==> src/rtl/dtlb_refill_walker_if.sv <==
// Bundle of every signal between the dTLB refill walker and its neighbours:
// the lookup-pipeline miss port, the L2 table-read port and the dwtlb_way write port.
`ifndef dtlbData_width
`define dtlbData_width 64
`endif

interface dtlb_refill_walker_if #(
    parameter int DATA_W = `dtlbData_width,
    parameter int VA_W   = 50,
    parameter int PA_W   = 44
);
    // Handshakes: a miss moves when miss_en && miss_ready; a table read moves when
    // req_valid && req_ready, and req_valid/req_addr hold until then; rsp_valid is a
    // one-cycle push with no back-pressure.
    logic              miss_en;
    logic [VA_W-1:0]   miss_addr;
    logic [1:0]        lru0, lru1, lru2, lru3;
    logic              miss_ready;
    logic [PA_W-1:0]   ptbr;
    logic              flush;
    logic              req_valid;
    logic [PA_W-1:0]   req_addr;
    logic              req_ready;
    logic              rsp_valid;
    logic [127:0]      rsp_data;
    logic              rsp_err;
    logic              write_wen;
    logic [1:0]        write_way;
    logic [VA_W-1:0]   write_addr;
    logic [DATA_W-1:0] write_data0, write_data1;
    logic              busy;
    logic              fault;
    logic [2:0]        state_dbg;

    modport master (
        input  miss_en, miss_addr, lru0, lru1, lru2, lru3, ptbr, flush,
               req_ready, rsp_valid, rsp_data, rsp_err,
        output miss_ready, req_valid, req_addr, write_wen, write_way, write_addr,
               write_data0, write_data1, busy, fault, state_dbg
    );

    modport slave (
        output miss_en, miss_addr, lru0, lru1, lru2, lru3, ptbr, flush,
               req_ready, rsp_valid, rsp_data, rsp_err,
        input  miss_ready, req_valid, req_addr, write_wen, write_way, write_addr,
               write_data0, write_data1, busy, fault, state_dbg
    );
endinterface

==> src/rtl/dtlb_refill_walker.sv <==
// dTLB refill engine: two-level page-table walk for one miss, then a single-cycle
// write of the even/odd translation pair into the LRU-selected way.
`ifndef dtlbData_width
`define dtlbData_width 64
`endif

module dtlb_refill_walker #(
    parameter int DATA_W = `dtlbData_width,
    parameter int VA_W   = 50,
    parameter int PA_W   = 44
) (
    input logic                clk,
    input logic                rst,
    dtlb_refill_walker_if.master bus
);
    typedef enum logic [2:0] {
        IDLE    = 3'd0,
        L1_REQ  = 3'd1,
        L1_WAIT = 3'd2,
        L2_REQ  = 3'd3,
        L2_WAIT = 3'd4,
        WRITE   = 3'd5,
        DRAIN   = 3'd6
    } state_t;

    state_t             state, state_nx;
    logic [VA_W-1:0]    va_q;
    logic [PA_W-16:0]   root_q;
    logic [PA_W-17:0]   base_q;
    logic [1:0]         way_q;
    logic [DATA_W-1:0]  data0_q, data1_q;
    logic               fault_q;

    logic               accept;
    logic               upper_bad;
    logic               l1_ok, l2_ok;
    logic [1:0]         victim;
    logic [1:0]         best_lru;
    logic [1:0]         lru_v [4];

    assign accept    = (state == IDLE) && bus.miss_en && !bus.flush;
    assign upper_bad = |bus.miss_addr[VA_W-1:25];
    assign l1_ok     = !bus.rsp_err && bus.rsp_data[0];
    assign l2_ok     = !bus.rsp_err && (va_q[0] ? bus.rsp_data[64] : bus.rsp_data[0]);

    // Minimum-LRU scan with strict compare: a zero entry is always the minimum,
    // so "first zero" and "first minimum" collapse into one rule.
    always_comb begin
        lru_v[0] = bus.lru0;
        lru_v[1] = bus.lru1;
        lru_v[2] = bus.lru2;
        lru_v[3] = bus.lru3;
        victim   = 2'd0;
        best_lru = lru_v[0];
        for (int i = 1; i < 4; i++) begin
            if (lru_v[i] < best_lru) begin
                best_lru = lru_v[i];
                victim   = 2'(i);
            end
        end
    end

    always_ff @(posedge clk) begin
        if (rst) state <= IDLE;
        else     state <= state_nx;
    end

    always_comb begin
        state_nx = state;
        case (state)
            IDLE:    if (accept && !upper_bad) state_nx = L1_REQ;
            L1_REQ:  if (bus.flush)          state_nx = bus.req_ready ? DRAIN : IDLE;
                     else if (bus.req_ready) state_nx = L1_WAIT;
            L1_WAIT: if (bus.rsp_valid)      state_nx = (l1_ok && !bus.flush) ? L2_REQ : IDLE;
                     else if (bus.flush)     state_nx = DRAIN;
            L2_REQ:  if (bus.flush)          state_nx = bus.req_ready ? DRAIN : IDLE;
                     else if (bus.req_ready) state_nx = L2_WAIT;
            L2_WAIT: if (bus.rsp_valid)      state_nx = (l2_ok && !bus.flush) ? WRITE : IDLE;
                     else if (bus.flush)     state_nx = DRAIN;
            WRITE:   state_nx = IDLE;
            DRAIN:   if (bus.rsp_valid)      state_nx = IDLE;
            default: state_nx = IDLE;
        endcase
    end

    always_comb begin
        bus.req_valid  = 1'b0;
        bus.req_addr   = '0;
        bus.write_wen  = 1'b0;
        bus.miss_ready = 1'b0;
        bus.busy       = 1'b1;
        case (state)
            IDLE: begin
                bus.miss_ready = 1'b1;
                bus.busy       = 1'b0;
            end
            L1_REQ: begin
                bus.req_valid = 1'b1;
                bus.req_addr  = {root_q, va_q[24:13], 3'b000};
            end
            L2_REQ: begin
                bus.req_valid = 1'b1;
                bus.req_addr  = {base_q, va_q[12:1], 4'b0000};
            end
            WRITE:   bus.write_wen = !bus.flush;
            default: ;
        endcase
    end

    // A flushed walk must stay silent, so responses seen alongside flush neither
    // latch data nor raise fault.
    always_ff @(posedge clk) begin
        if (rst) begin
            va_q    <= '0;
            root_q  <= '0;
            base_q  <= '0;
            way_q   <= 2'd0;
            data0_q <= '0;
            data1_q <= '0;
            fault_q <= 1'b0;
        end else begin
            fault_q <= 1'b0;
            if (accept) begin
                va_q    <= bus.miss_addr;
                root_q  <= bus.ptbr[PA_W-1:15];
                way_q   <= victim;
                fault_q <= upper_bad;
            end
            if (state == L1_WAIT && bus.rsp_valid && !bus.flush) begin
                if (l1_ok) base_q  <= bus.rsp_data[PA_W-1:16];
                else       fault_q <= 1'b1;
            end
            if (state == L2_WAIT && bus.rsp_valid && !bus.flush) begin
                if (l2_ok) begin
                    data0_q <= bus.rsp_data[DATA_W-1:0];
                    data1_q <= bus.rsp_data[64+DATA_W-1:64];
                end else begin
                    fault_q <= 1'b1;
                end
            end
        end
    end

    assign bus.write_way   = way_q;
    assign bus.write_addr  = va_q;
    assign bus.write_data0 = data0_q;
    assign bus.write_data1 = data1_q;
    assign bus.fault       = fault_q;
    assign bus.state_dbg   = state;
endmodule

==> src/flat_wrapper.sv <==
// flat-port wrapper written by rule: the top's interface ports become plain ports
module dtlb_refill_walker_flat 
#(
    parameter int DATA_W = `dtlbData_width,
    parameter int VA_W   = 50,
    parameter int PA_W   = 44
)
  (clk, rst, bus_miss_en, bus_miss_addr, bus_lru0, bus_lru1, bus_lru2, bus_lru3, bus_ptbr, bus_flush, bus_req_ready, bus_rsp_valid, bus_rsp_data, bus_rsp_err, bus_miss_ready, bus_req_valid, bus_req_addr, bus_write_wen, bus_write_way, bus_write_addr, bus_write_data0, bus_write_data1, bus_busy, bus_fault, bus_state_dbg);
  dtlb_refill_walker_if #(.DATA_W(DATA_W), .VA_W(VA_W), .PA_W(PA_W)) bus_i ();
  input logic clk;
  input logic rst;
  input wire logic [$bits(bus_i.miss_en)-1:0] bus_miss_en;
  input wire logic [$bits(bus_i.miss_addr)-1:0] bus_miss_addr;
  input wire logic [$bits(bus_i.lru0)-1:0] bus_lru0;
  input wire logic [$bits(bus_i.lru1)-1:0] bus_lru1;
  input wire logic [$bits(bus_i.lru2)-1:0] bus_lru2;
  input wire logic [$bits(bus_i.lru3)-1:0] bus_lru3;
  input wire logic [$bits(bus_i.ptbr)-1:0] bus_ptbr;
  input wire logic [$bits(bus_i.flush)-1:0] bus_flush;
  input wire logic [$bits(bus_i.req_ready)-1:0] bus_req_ready;
  input wire logic [$bits(bus_i.rsp_valid)-1:0] bus_rsp_valid;
  input wire logic [$bits(bus_i.rsp_data)-1:0] bus_rsp_data;
  input wire logic [$bits(bus_i.rsp_err)-1:0] bus_rsp_err;
  output wire logic [$bits(bus_i.miss_ready)-1:0] bus_miss_ready;
  output wire logic [$bits(bus_i.req_valid)-1:0] bus_req_valid;
  output wire logic [$bits(bus_i.req_addr)-1:0] bus_req_addr;
  output wire logic [$bits(bus_i.write_wen)-1:0] bus_write_wen;
  output wire logic [$bits(bus_i.write_way)-1:0] bus_write_way;
  output wire logic [$bits(bus_i.write_addr)-1:0] bus_write_addr;
  output wire logic [$bits(bus_i.write_data0)-1:0] bus_write_data0;
  output wire logic [$bits(bus_i.write_data1)-1:0] bus_write_data1;
  output wire logic [$bits(bus_i.busy)-1:0] bus_busy;
  output wire logic [$bits(bus_i.fault)-1:0] bus_fault;
  output wire logic [$bits(bus_i.state_dbg)-1:0] bus_state_dbg;
  assign bus_i.miss_en = bus_miss_en;
  assign bus_i.miss_addr = bus_miss_addr;
  assign bus_i.lru0 = bus_lru0;
  assign bus_i.lru1 = bus_lru1;
  assign bus_i.lru2 = bus_lru2;
  assign bus_i.lru3 = bus_lru3;
  assign bus_i.ptbr = bus_ptbr;
  assign bus_i.flush = bus_flush;
  assign bus_i.req_ready = bus_req_ready;
  assign bus_i.rsp_valid = bus_rsp_valid;
  assign bus_i.rsp_data = bus_rsp_data;
  assign bus_i.rsp_err = bus_rsp_err;
  assign bus_miss_ready = bus_i.miss_ready;
  assign bus_req_valid = bus_i.req_valid;
  assign bus_req_addr = bus_i.req_addr;
  assign bus_write_wen = bus_i.write_wen;
  assign bus_write_way = bus_i.write_way;
  assign bus_write_addr = bus_i.write_addr;
  assign bus_write_data0 = bus_i.write_data0;
  assign bus_write_data1 = bus_i.write_data1;
  assign bus_busy = bus_i.busy;
  assign bus_fault = bus_i.fault;
  assign bus_state_dbg = bus_i.state_dbg;
  dtlb_refill_walker #(.DATA_W(DATA_W), .VA_W(VA_W), .PA_W(PA_W)) u_core (.clk(clk), .rst(rst), .bus(bus_i));
endmodule
==> config.mk <==
export PLATFORM = ihp-sg13g2
export DESIGN_NAME = dtlb_refill_walker_flat
export DESIGN_NICKNAME = d
export VERILOG_FILES = /design/src/rtl/dtlb_refill_walker_if.sv /design/src/rtl/dtlb_refill_walker.sv /design/src/flat_wrapper.sv
export SDC_FILE = /design/constraint.sdc
export NUM_CORES = 1
export LEC_CHECK = 0
export ABC_AREA = 1
export BUFFER_PORTS_ARGS = -buffer_cell sg13g2_buf_2
export CORE_MARGIN = 25
export CORE_UTILIZATION = 35
export CTS_BUF_LIST = sg13g2_buf_8
export DETAILED_ROUTE_END_ITERATION = 8
export SETUP_SLACK_MARGIN = 0.3
export SLEW_MARGIN = 10
export SYNTH_ARGS = -nofsm -noshare
export SYNTH_HDL_FRONTEND = slang
export SYNTH_SLANG_ARGS = --single-unit
==> constraint.sdc <==
create_clock -name clk -period 1.05 [get_ports clk]
set_input_delay 0.21 -clock clk [delete_from_list [all_inputs] [get_ports clk]]
set_output_delay 0.21 -clock clk [all_outputs]
set_load 0.01 [all_outputs]
==> reports/metrics.cfg, run 1 <==
[layout]
syn_to_final_growth_pct=47.69
stdcell_area_sq_um=29490
diodes=0
utilization=0.5286
drive_gt1_frac=0.3234
nets=2354
fillers=3173

[hold_path]
hold_class=primary input to flip-flop

[logic_synthesis]
synth_top_area_share=0.5912
synth_top_area_cell=dfrbpq_1
syn_avg_cell_area_sq_um=16.21
synth-seq-area-share=0.5912
netlist_area_sq_um=19970
synth_seq_cells=241
synthTopCellsByArea=dfrbpq_1, o21ai_1, a21oi_1
synth_warnings=1
synth_cell_types=23
netlist_instances=1232

[placed_design]
hpwl_microns=48010
io_buffer_count=450
placed_area_sq_um=27360
place_congestion=0.6287

[setup_path]
reg2reg_setup_slack_ns=-0.21
end_kind=primary output
worstSetupPathType=flip-flop to primary output
setup.worst_path.start_class=flip-flop
crit_path_cell_trace=inv_8 > buf_2 > nand2_2 > buf_8 > buf_16 > buf_8 > o21ai_1 > buf_2
critical_path_required_ns=0.84
crit_fanout=7
slowest_stage=dfrbpq_2
worst-path-buf-inv=6
max_stage_delay_ns=0.21
worstPathArrival_ns=1.12
path_delay_family=buffers and inverters

[die]
taps=0
die_x_microns=288.9
die_h_microns=288.9
io-pin-count=469
start_util=0.3579
fp.coreArea_sq_um=55800
die_area_sq_um=83450
row_count=62

[timing]
period_share=1.270
worst_slew_pin_slew_ns=0.1774
setup_viol_count_final=285
maxSlewHeadroom=0.9293
worst_slack_ns=-0.2840
rsz0062_at_grt=true
drv_slew=0
fmax_mhz=749.6
finalCriticalPeriod_ns=1.334
fin_skew_ns=0.01144
hold_viol=0
drv_fanout=0

[detailed_routing]
vias_per_cell=5.029
wl_metal4_microns=1375
wl_metal2_microns=29620
drt-initial-drc-count=589
drc=0
via_count=10651
wl_per_cell_microns=27.06
first_pass_iters=4
drt_wl_total_microns=57310
postRouteAntennaNets=0
wl_metal3_microns=26310

[clock_tree]
cts.sinks=241
cts_made_buffers=40
cts_buffer_depth=3
cts_tree=done
ctsHtreeMaxLevel=3
postCtsHoldBufs=0
cts.root.buffer_cell=buf_8
clock_latency_ns=0.28
clkTransAtPathRegs_ns=0.03

[flow_run]
max-cap-violations=0

[run_status]
violations=setup timing
outcome=finished with violations

[global_route]
grt_pass1_wl_microns=82490
grt-ovfl-total=0
grt_pass1_vias=10968
grt_start_max_net_pins=9
grt_usage=0.08686
antenna_found_initial=0

[pwr]
peakVddDrop_mv=11.05
leakage_nw=1842
power_density_nw_per_um2=666.4

## worst paths after layout
kind / to / cells past startpoint / from
worst min register to register: u_core.bus.write_data1[54] / 2 / u_core.bus.write_data1[54]
worst max-delay path: bus_req_addr[23] / 8 / u_core.bus.state_dbg[1]
worst min-delay path: u_core.bus.write_addr[26] / 3 / bus_miss_addr[26]
worst max register to register: u_core.bus.write_data1[50] / 11 / u_core.bus.state_dbg[0]
## metal layers
| layer | global-route usage | up-vias | part of all wire |
|---|---|---|---|
| Metal1 | - | 5707 | - |
| Metal3 | 0.1451 | 192 | 0.46 |
| Metal5 | 0 | - | 0 |
| Metal4 | 0.0005043 | 0 | 0.024 |
| Metal2 | 0.2078 | 4752 | 0.52 |
## worst register-to-register path: stages (launching register included)
cell	delay [ns]
dfrbpq_2	0.19
buf_1	0.09
inv_4	0.03
nand3_1	0.10
nor2_1	0.10
nand2_2	0.10
buf_16	0.11
buf_8	0.08
buf_16	0.07
buf_4	0.09
buf_2	0.09
a21oi_1	0.08
## stage by stage
| stage | worst slack, ns | power [W] | TNS, ns | instances | hold WS [ns] |
|---|---|---|---|---|---|
| CTS | -0.3448 | 0.01972 | -37.75 | 2109 | 0.07530 |
| floorplan | 0.06919 | 0.01361 | 0 | 1474 | 0.2627 |
| global placement | -0.1901 | 0.01433 | -22.56 | 2045 | 0.2733 |
| finish | -0.2840 | 0.01965 | -35.94 | 2118 | 0.1075 |
| detailed placement | -0.3058 | 0.01437 | -27.79 | 2047 | 0.2767 |
| global route | -0.4073 | 0.02029 | -65.50 | 2118 | 0.06839 |
## synthesized netlist by cell type
| cell | count |
|---|---|
| a21oi_1 | 242 |
| buf_4 | 20 |
| buf_16 | 1 |
| a21o_1 | 1 |
| nand2_1 | 67 |
| nand4_1 | 1 |
| inv_1 | 252 |
| nor3_2 | 1 |
| o21ai_1 | 284 |
| inv_8 | 1 |
| buf_2 | 25 |
| nand2_2 | 1 |
| and3_1 | 1 |
| nor3_1 | 6 |
| tielo | 1 |
| buf_8 | 11 |
| buf_1 | 34 |
| nor2_1 | 30 |
| tiehi | 1 |
| inv_2 | 2 |
| nand3_1 | 8 |
| dfrbpq_1 | 241 |
| inv_4 | 1 |
## cell usage in the layout (no fill, tap or decap), types with 4 or more instances in the layout
master,instances
nand3_1,8
a21oi_2,4
tiehi,241
inv_8,4
nand2_2,20
dfrbpq_1,238
a21oi_1,238
o21ai_1,284
nor2_2,6
buf_8,95
buf_16,16
nand2_1,48
buf_2,491
nor2_1,24
buf_1,93
nor3_1,4
buf_4,38
inv_1,249
## power breakdown
| group | switching [W] | total (W) | internal (W) |
|---|---|---|---|
| combinational | 0.000825 | 0.00155 | 0.000722 |
| sequential | 0.0000744 | 0.0128 | 0.0127 |
| clock | 0.00241 | 0.00532 | 0.00290 |
| total | 0.00331 | 0.0197 | 0.0163 |
## flip-flops by register name (all words and copies together), names as in the netlist
signal and cells:
u_core.bus.write_addr 50, u_core.root_q 29, u_core.bus.write_data0 64, u_core.bus.write_way 2, u_core.bus.state_dbg 3, u_core.bus.write_data1 64
u_core.base_q 28, u_core.bus.fault 1
## kinds of logic after synthesis
| kind of cell | synth area share |
|---|---|
| other | 0.0007268 |
| buffers and inverters | 0.1244 |
| flip-flops | 0.5912 |
| AO/OA/AOI/OAI | 0.2396 |
| AND/OR/NAND/NOR | 0.04415 |
## what timing repair did
item	4_1_cts	5_1_grt
setup buffers	19	9
resized for setup	81	29
setup endpoints to repair	470	470
pin swaps	24	26
## cell type report
type	count	area (sq um)	share of cell area
timing repair buffer	692	7680	0.2604
inverter	256	1448	0.04909
sequential	241	11810	0.4005
tie	244	1771	0.06004
clock buffer	41	967.1	0.03279
multi-input combinational	642	5793	0.1964
clock inverter	2	23.59	0.0007997
Power figures use the tool's default switching activity.
==> inputs of run 2 (changes only) <==
--- a/config.mk
+++ b/config.mk
@@ -12,6 +12,7 @@
 export CTS_BUF_LIST = sg13g2_buf_8
 export DETAILED_ROUTE_END_ITERATION = 8
 export SETUP_SLACK_MARGIN = 0.3
+export SKIP_CTS_REPAIR_TIMING = 1
 export SLEW_MARGIN = 10
 export SYNTH_ARGS = -nofsm -noshare
 export SYNTH_HDL_FRONTEND = slang
==> run 2 against run 1 <==
The flow still finishes with violations (setup timing). Combinational power hardly changed. Worst hold slack better by 0.00089 ns. Sequential cell count stayed put. Final cell count is 0.61% lower. Clock power hardly changed. Fmax is 1.8% lower. Sequential power hardly changed. Register-to-register slack hardly changed. Critical endpoint is now bus_req_addr[19]. Largest cell class unchanged.
==> reports/metrics.cfg, run 2 (synthesized netlist as in run 1, its figures left out) <==
[setup_path]
crit_fanout=6
worstRegToRegCells=10
worstPathArrival_ns=1.15
max_stage_delay_ns=0.19
path_delay_family=buffers and inverters
setup.worst_path.start_class=flip-flop
cp.depth=8
crit_path_cell_trace=inv_2 > nand2_2 > inv_2 > nand2_2 > buf_8 > buf_16 > o21ai_1 > buf_2
critical_path_required_ns=0.84
reg2reg_to=u_core.bus.write_data1[50]
reg2reg_from=u_core.bus.state_dbg[2]
slowest_stage=dfrbpq_2
worst-path-buf-inv=5
crit_start=u_core.bus.state_dbg[2]
end_kind=primary output
reg2reg_setup_slack_ns=-0.21
worstSetupPathType=flip-flop to primary output
cp-endpoint=bus_req_addr[19]

[global_route]
grt_start_max_net_pins=9
grt_pass1_wl_microns=81590
grt_usage=0.08599
grt-ovfl-total=0
antenna_found_initial=0
grt_pass1_vias=10872

[timing]
setup_viol_count_final=207
drv_fanout=0
worst_slew_pin_slew_ns=0.1910
maxSlewHeadroom=0.9238
drv_slew=0
worst_slack_ns=-0.3083
hold_viol=0
fin_skew_ns=0.01067
rsz0062_at_grt=true
period_share=1.294
finalCriticalPeriod_ns=1.358
fmax_mhz=736.2

[run_status]
violations=setup timing
outcome=finished with violations

[placed_design]
place_congestion=0.6287
hpwl_microns=48010
dp_cells=2047
io_buffer_count=450

[pwr]
leakage_nw=1849
peakVddDrop_mv=8.662
p_int_w=0.01633
combPwrFrac=0.078
power_density_nw_per_um2=671.2
p_sw_w=0.003298
clockPowerShare=0.270
seqPwrFrac=0.652
swShare=0.1680

[clock_tree]
cts_tree=done
cts.sinks=241
cts_buffer_depth=3
clock_latency_ns=0.28
cts.root.buffer_cell=buf_8
clkTransAtPathRegs_ns=0.03
cts_made_buffers=40
ctsHtreeMaxLevel=3

[layout]
utilization=0.5241
diodes=0
final_cells=2105
nets=2341
final_cell_mix=buf_2, o21ai_1, inv_1
drive_gt1_frac=0.3278
syn_to_final_growth_pct=46.42
final_common_cell=buf_2

[die]
io-pin-count=469
start_util=0.3579
die_area_sq_um=83450
die_h_microns=288.9
row_count=62
taps=0
die_x_microns=288.9
fp.coreArea_sq_um=55800

[detailed_routing]
drc=0
via_count=10617
drt-initial-drc-count=582
first_pass_iters=5
vias_per_cell=5.044
wl_per_cell_microns=27.21
drt_wl_total_microns=57270
postRouteAntennaNets=0

[flow_run]
max-cap-violations=0

[hold_path]
hold_class=primary input to flip-flop

==> run 2: power by group through the flow <==
stage | combinational [W] | sequential (W) | clock (W)
finish | 0.00153 | 0.0128 | 0.00531
global route | 0.00169 | 0.0128 | 0.00578
CTS | 0.00146 | 0.0128 | 0.00543
detailed placement | 0.00145 | 0.0129 | 0
global placement | 0.00142 | 0.0129 | 0
floorplan | 0.000681 | 0.0129 | 0
==> run 2: per-layer routing <==
metal	track usage	up-vias	wire length, microns
Metal1	-	5681	-
Metal2	0.2042	4738	29420
Metal3	0.1449	198	26400
Metal4	0.0005043	0	1450
Metal5	0	-	0
==> run 2: worst min-delay path, stage by stage <==
cell and delay [ns]:
buf_2 0.06, inv_1 0.04, a21oi_1 0.05
==> run 2: stage by stage <==
stage          worst slack, ns  setup TNS, ns  cell area (sq um)  total power (W)  hold slack (ns)
2_1_floorplan          0.06919              0              22270          0.01361           0.2627
3_3_place_gp           -0.1901         -22.56              27340          0.01433           0.2733
3_5_place_dp           -0.3058         -27.79              27360          0.01437           0.2767
4_1_cts                -0.3721         -31.89              28350          0.01967          0.07530
5_1_grt                -0.4260         -50.44              29240          0.02026          0.06796
6_report               -0.3083         -26.10              29240          0.01963           0.1084
==> run 2: area by class of cell <==
cell class / instances / area (sq um)
fill: 3195 / 26560
timing repair buffer: 679 / 7392
sequential: 241 / 11810
clock buffer: 41 / 967.1
multi-input combinational: 642 / 5828
inverter: 256 / 1448
clock inverter: 2 / 23.59
tie: 244 / 1771
==> run 2: how the worst min path moves through the flow <==
stage,start,to,slack [ns],depth (start not counted)
floorplan,rst,u_core.bus.state_dbg[0],0.26,1
global placement,u_core.bus.write_data0[4],u_core.bus.write_data0[4],0.27,2
detailed placement,u_core.bus.write_data1[21],u_core.bus.write_data1[21],0.28,2
CTS,bus_miss_addr[26],u_core.bus.write_addr[26],0.08,3
global route,bus_miss_addr[26],u_core.bus.write_addr[26],0.07,3
finish,bus_miss_addr[26],u_core.bus.write_addr[26],0.11,3
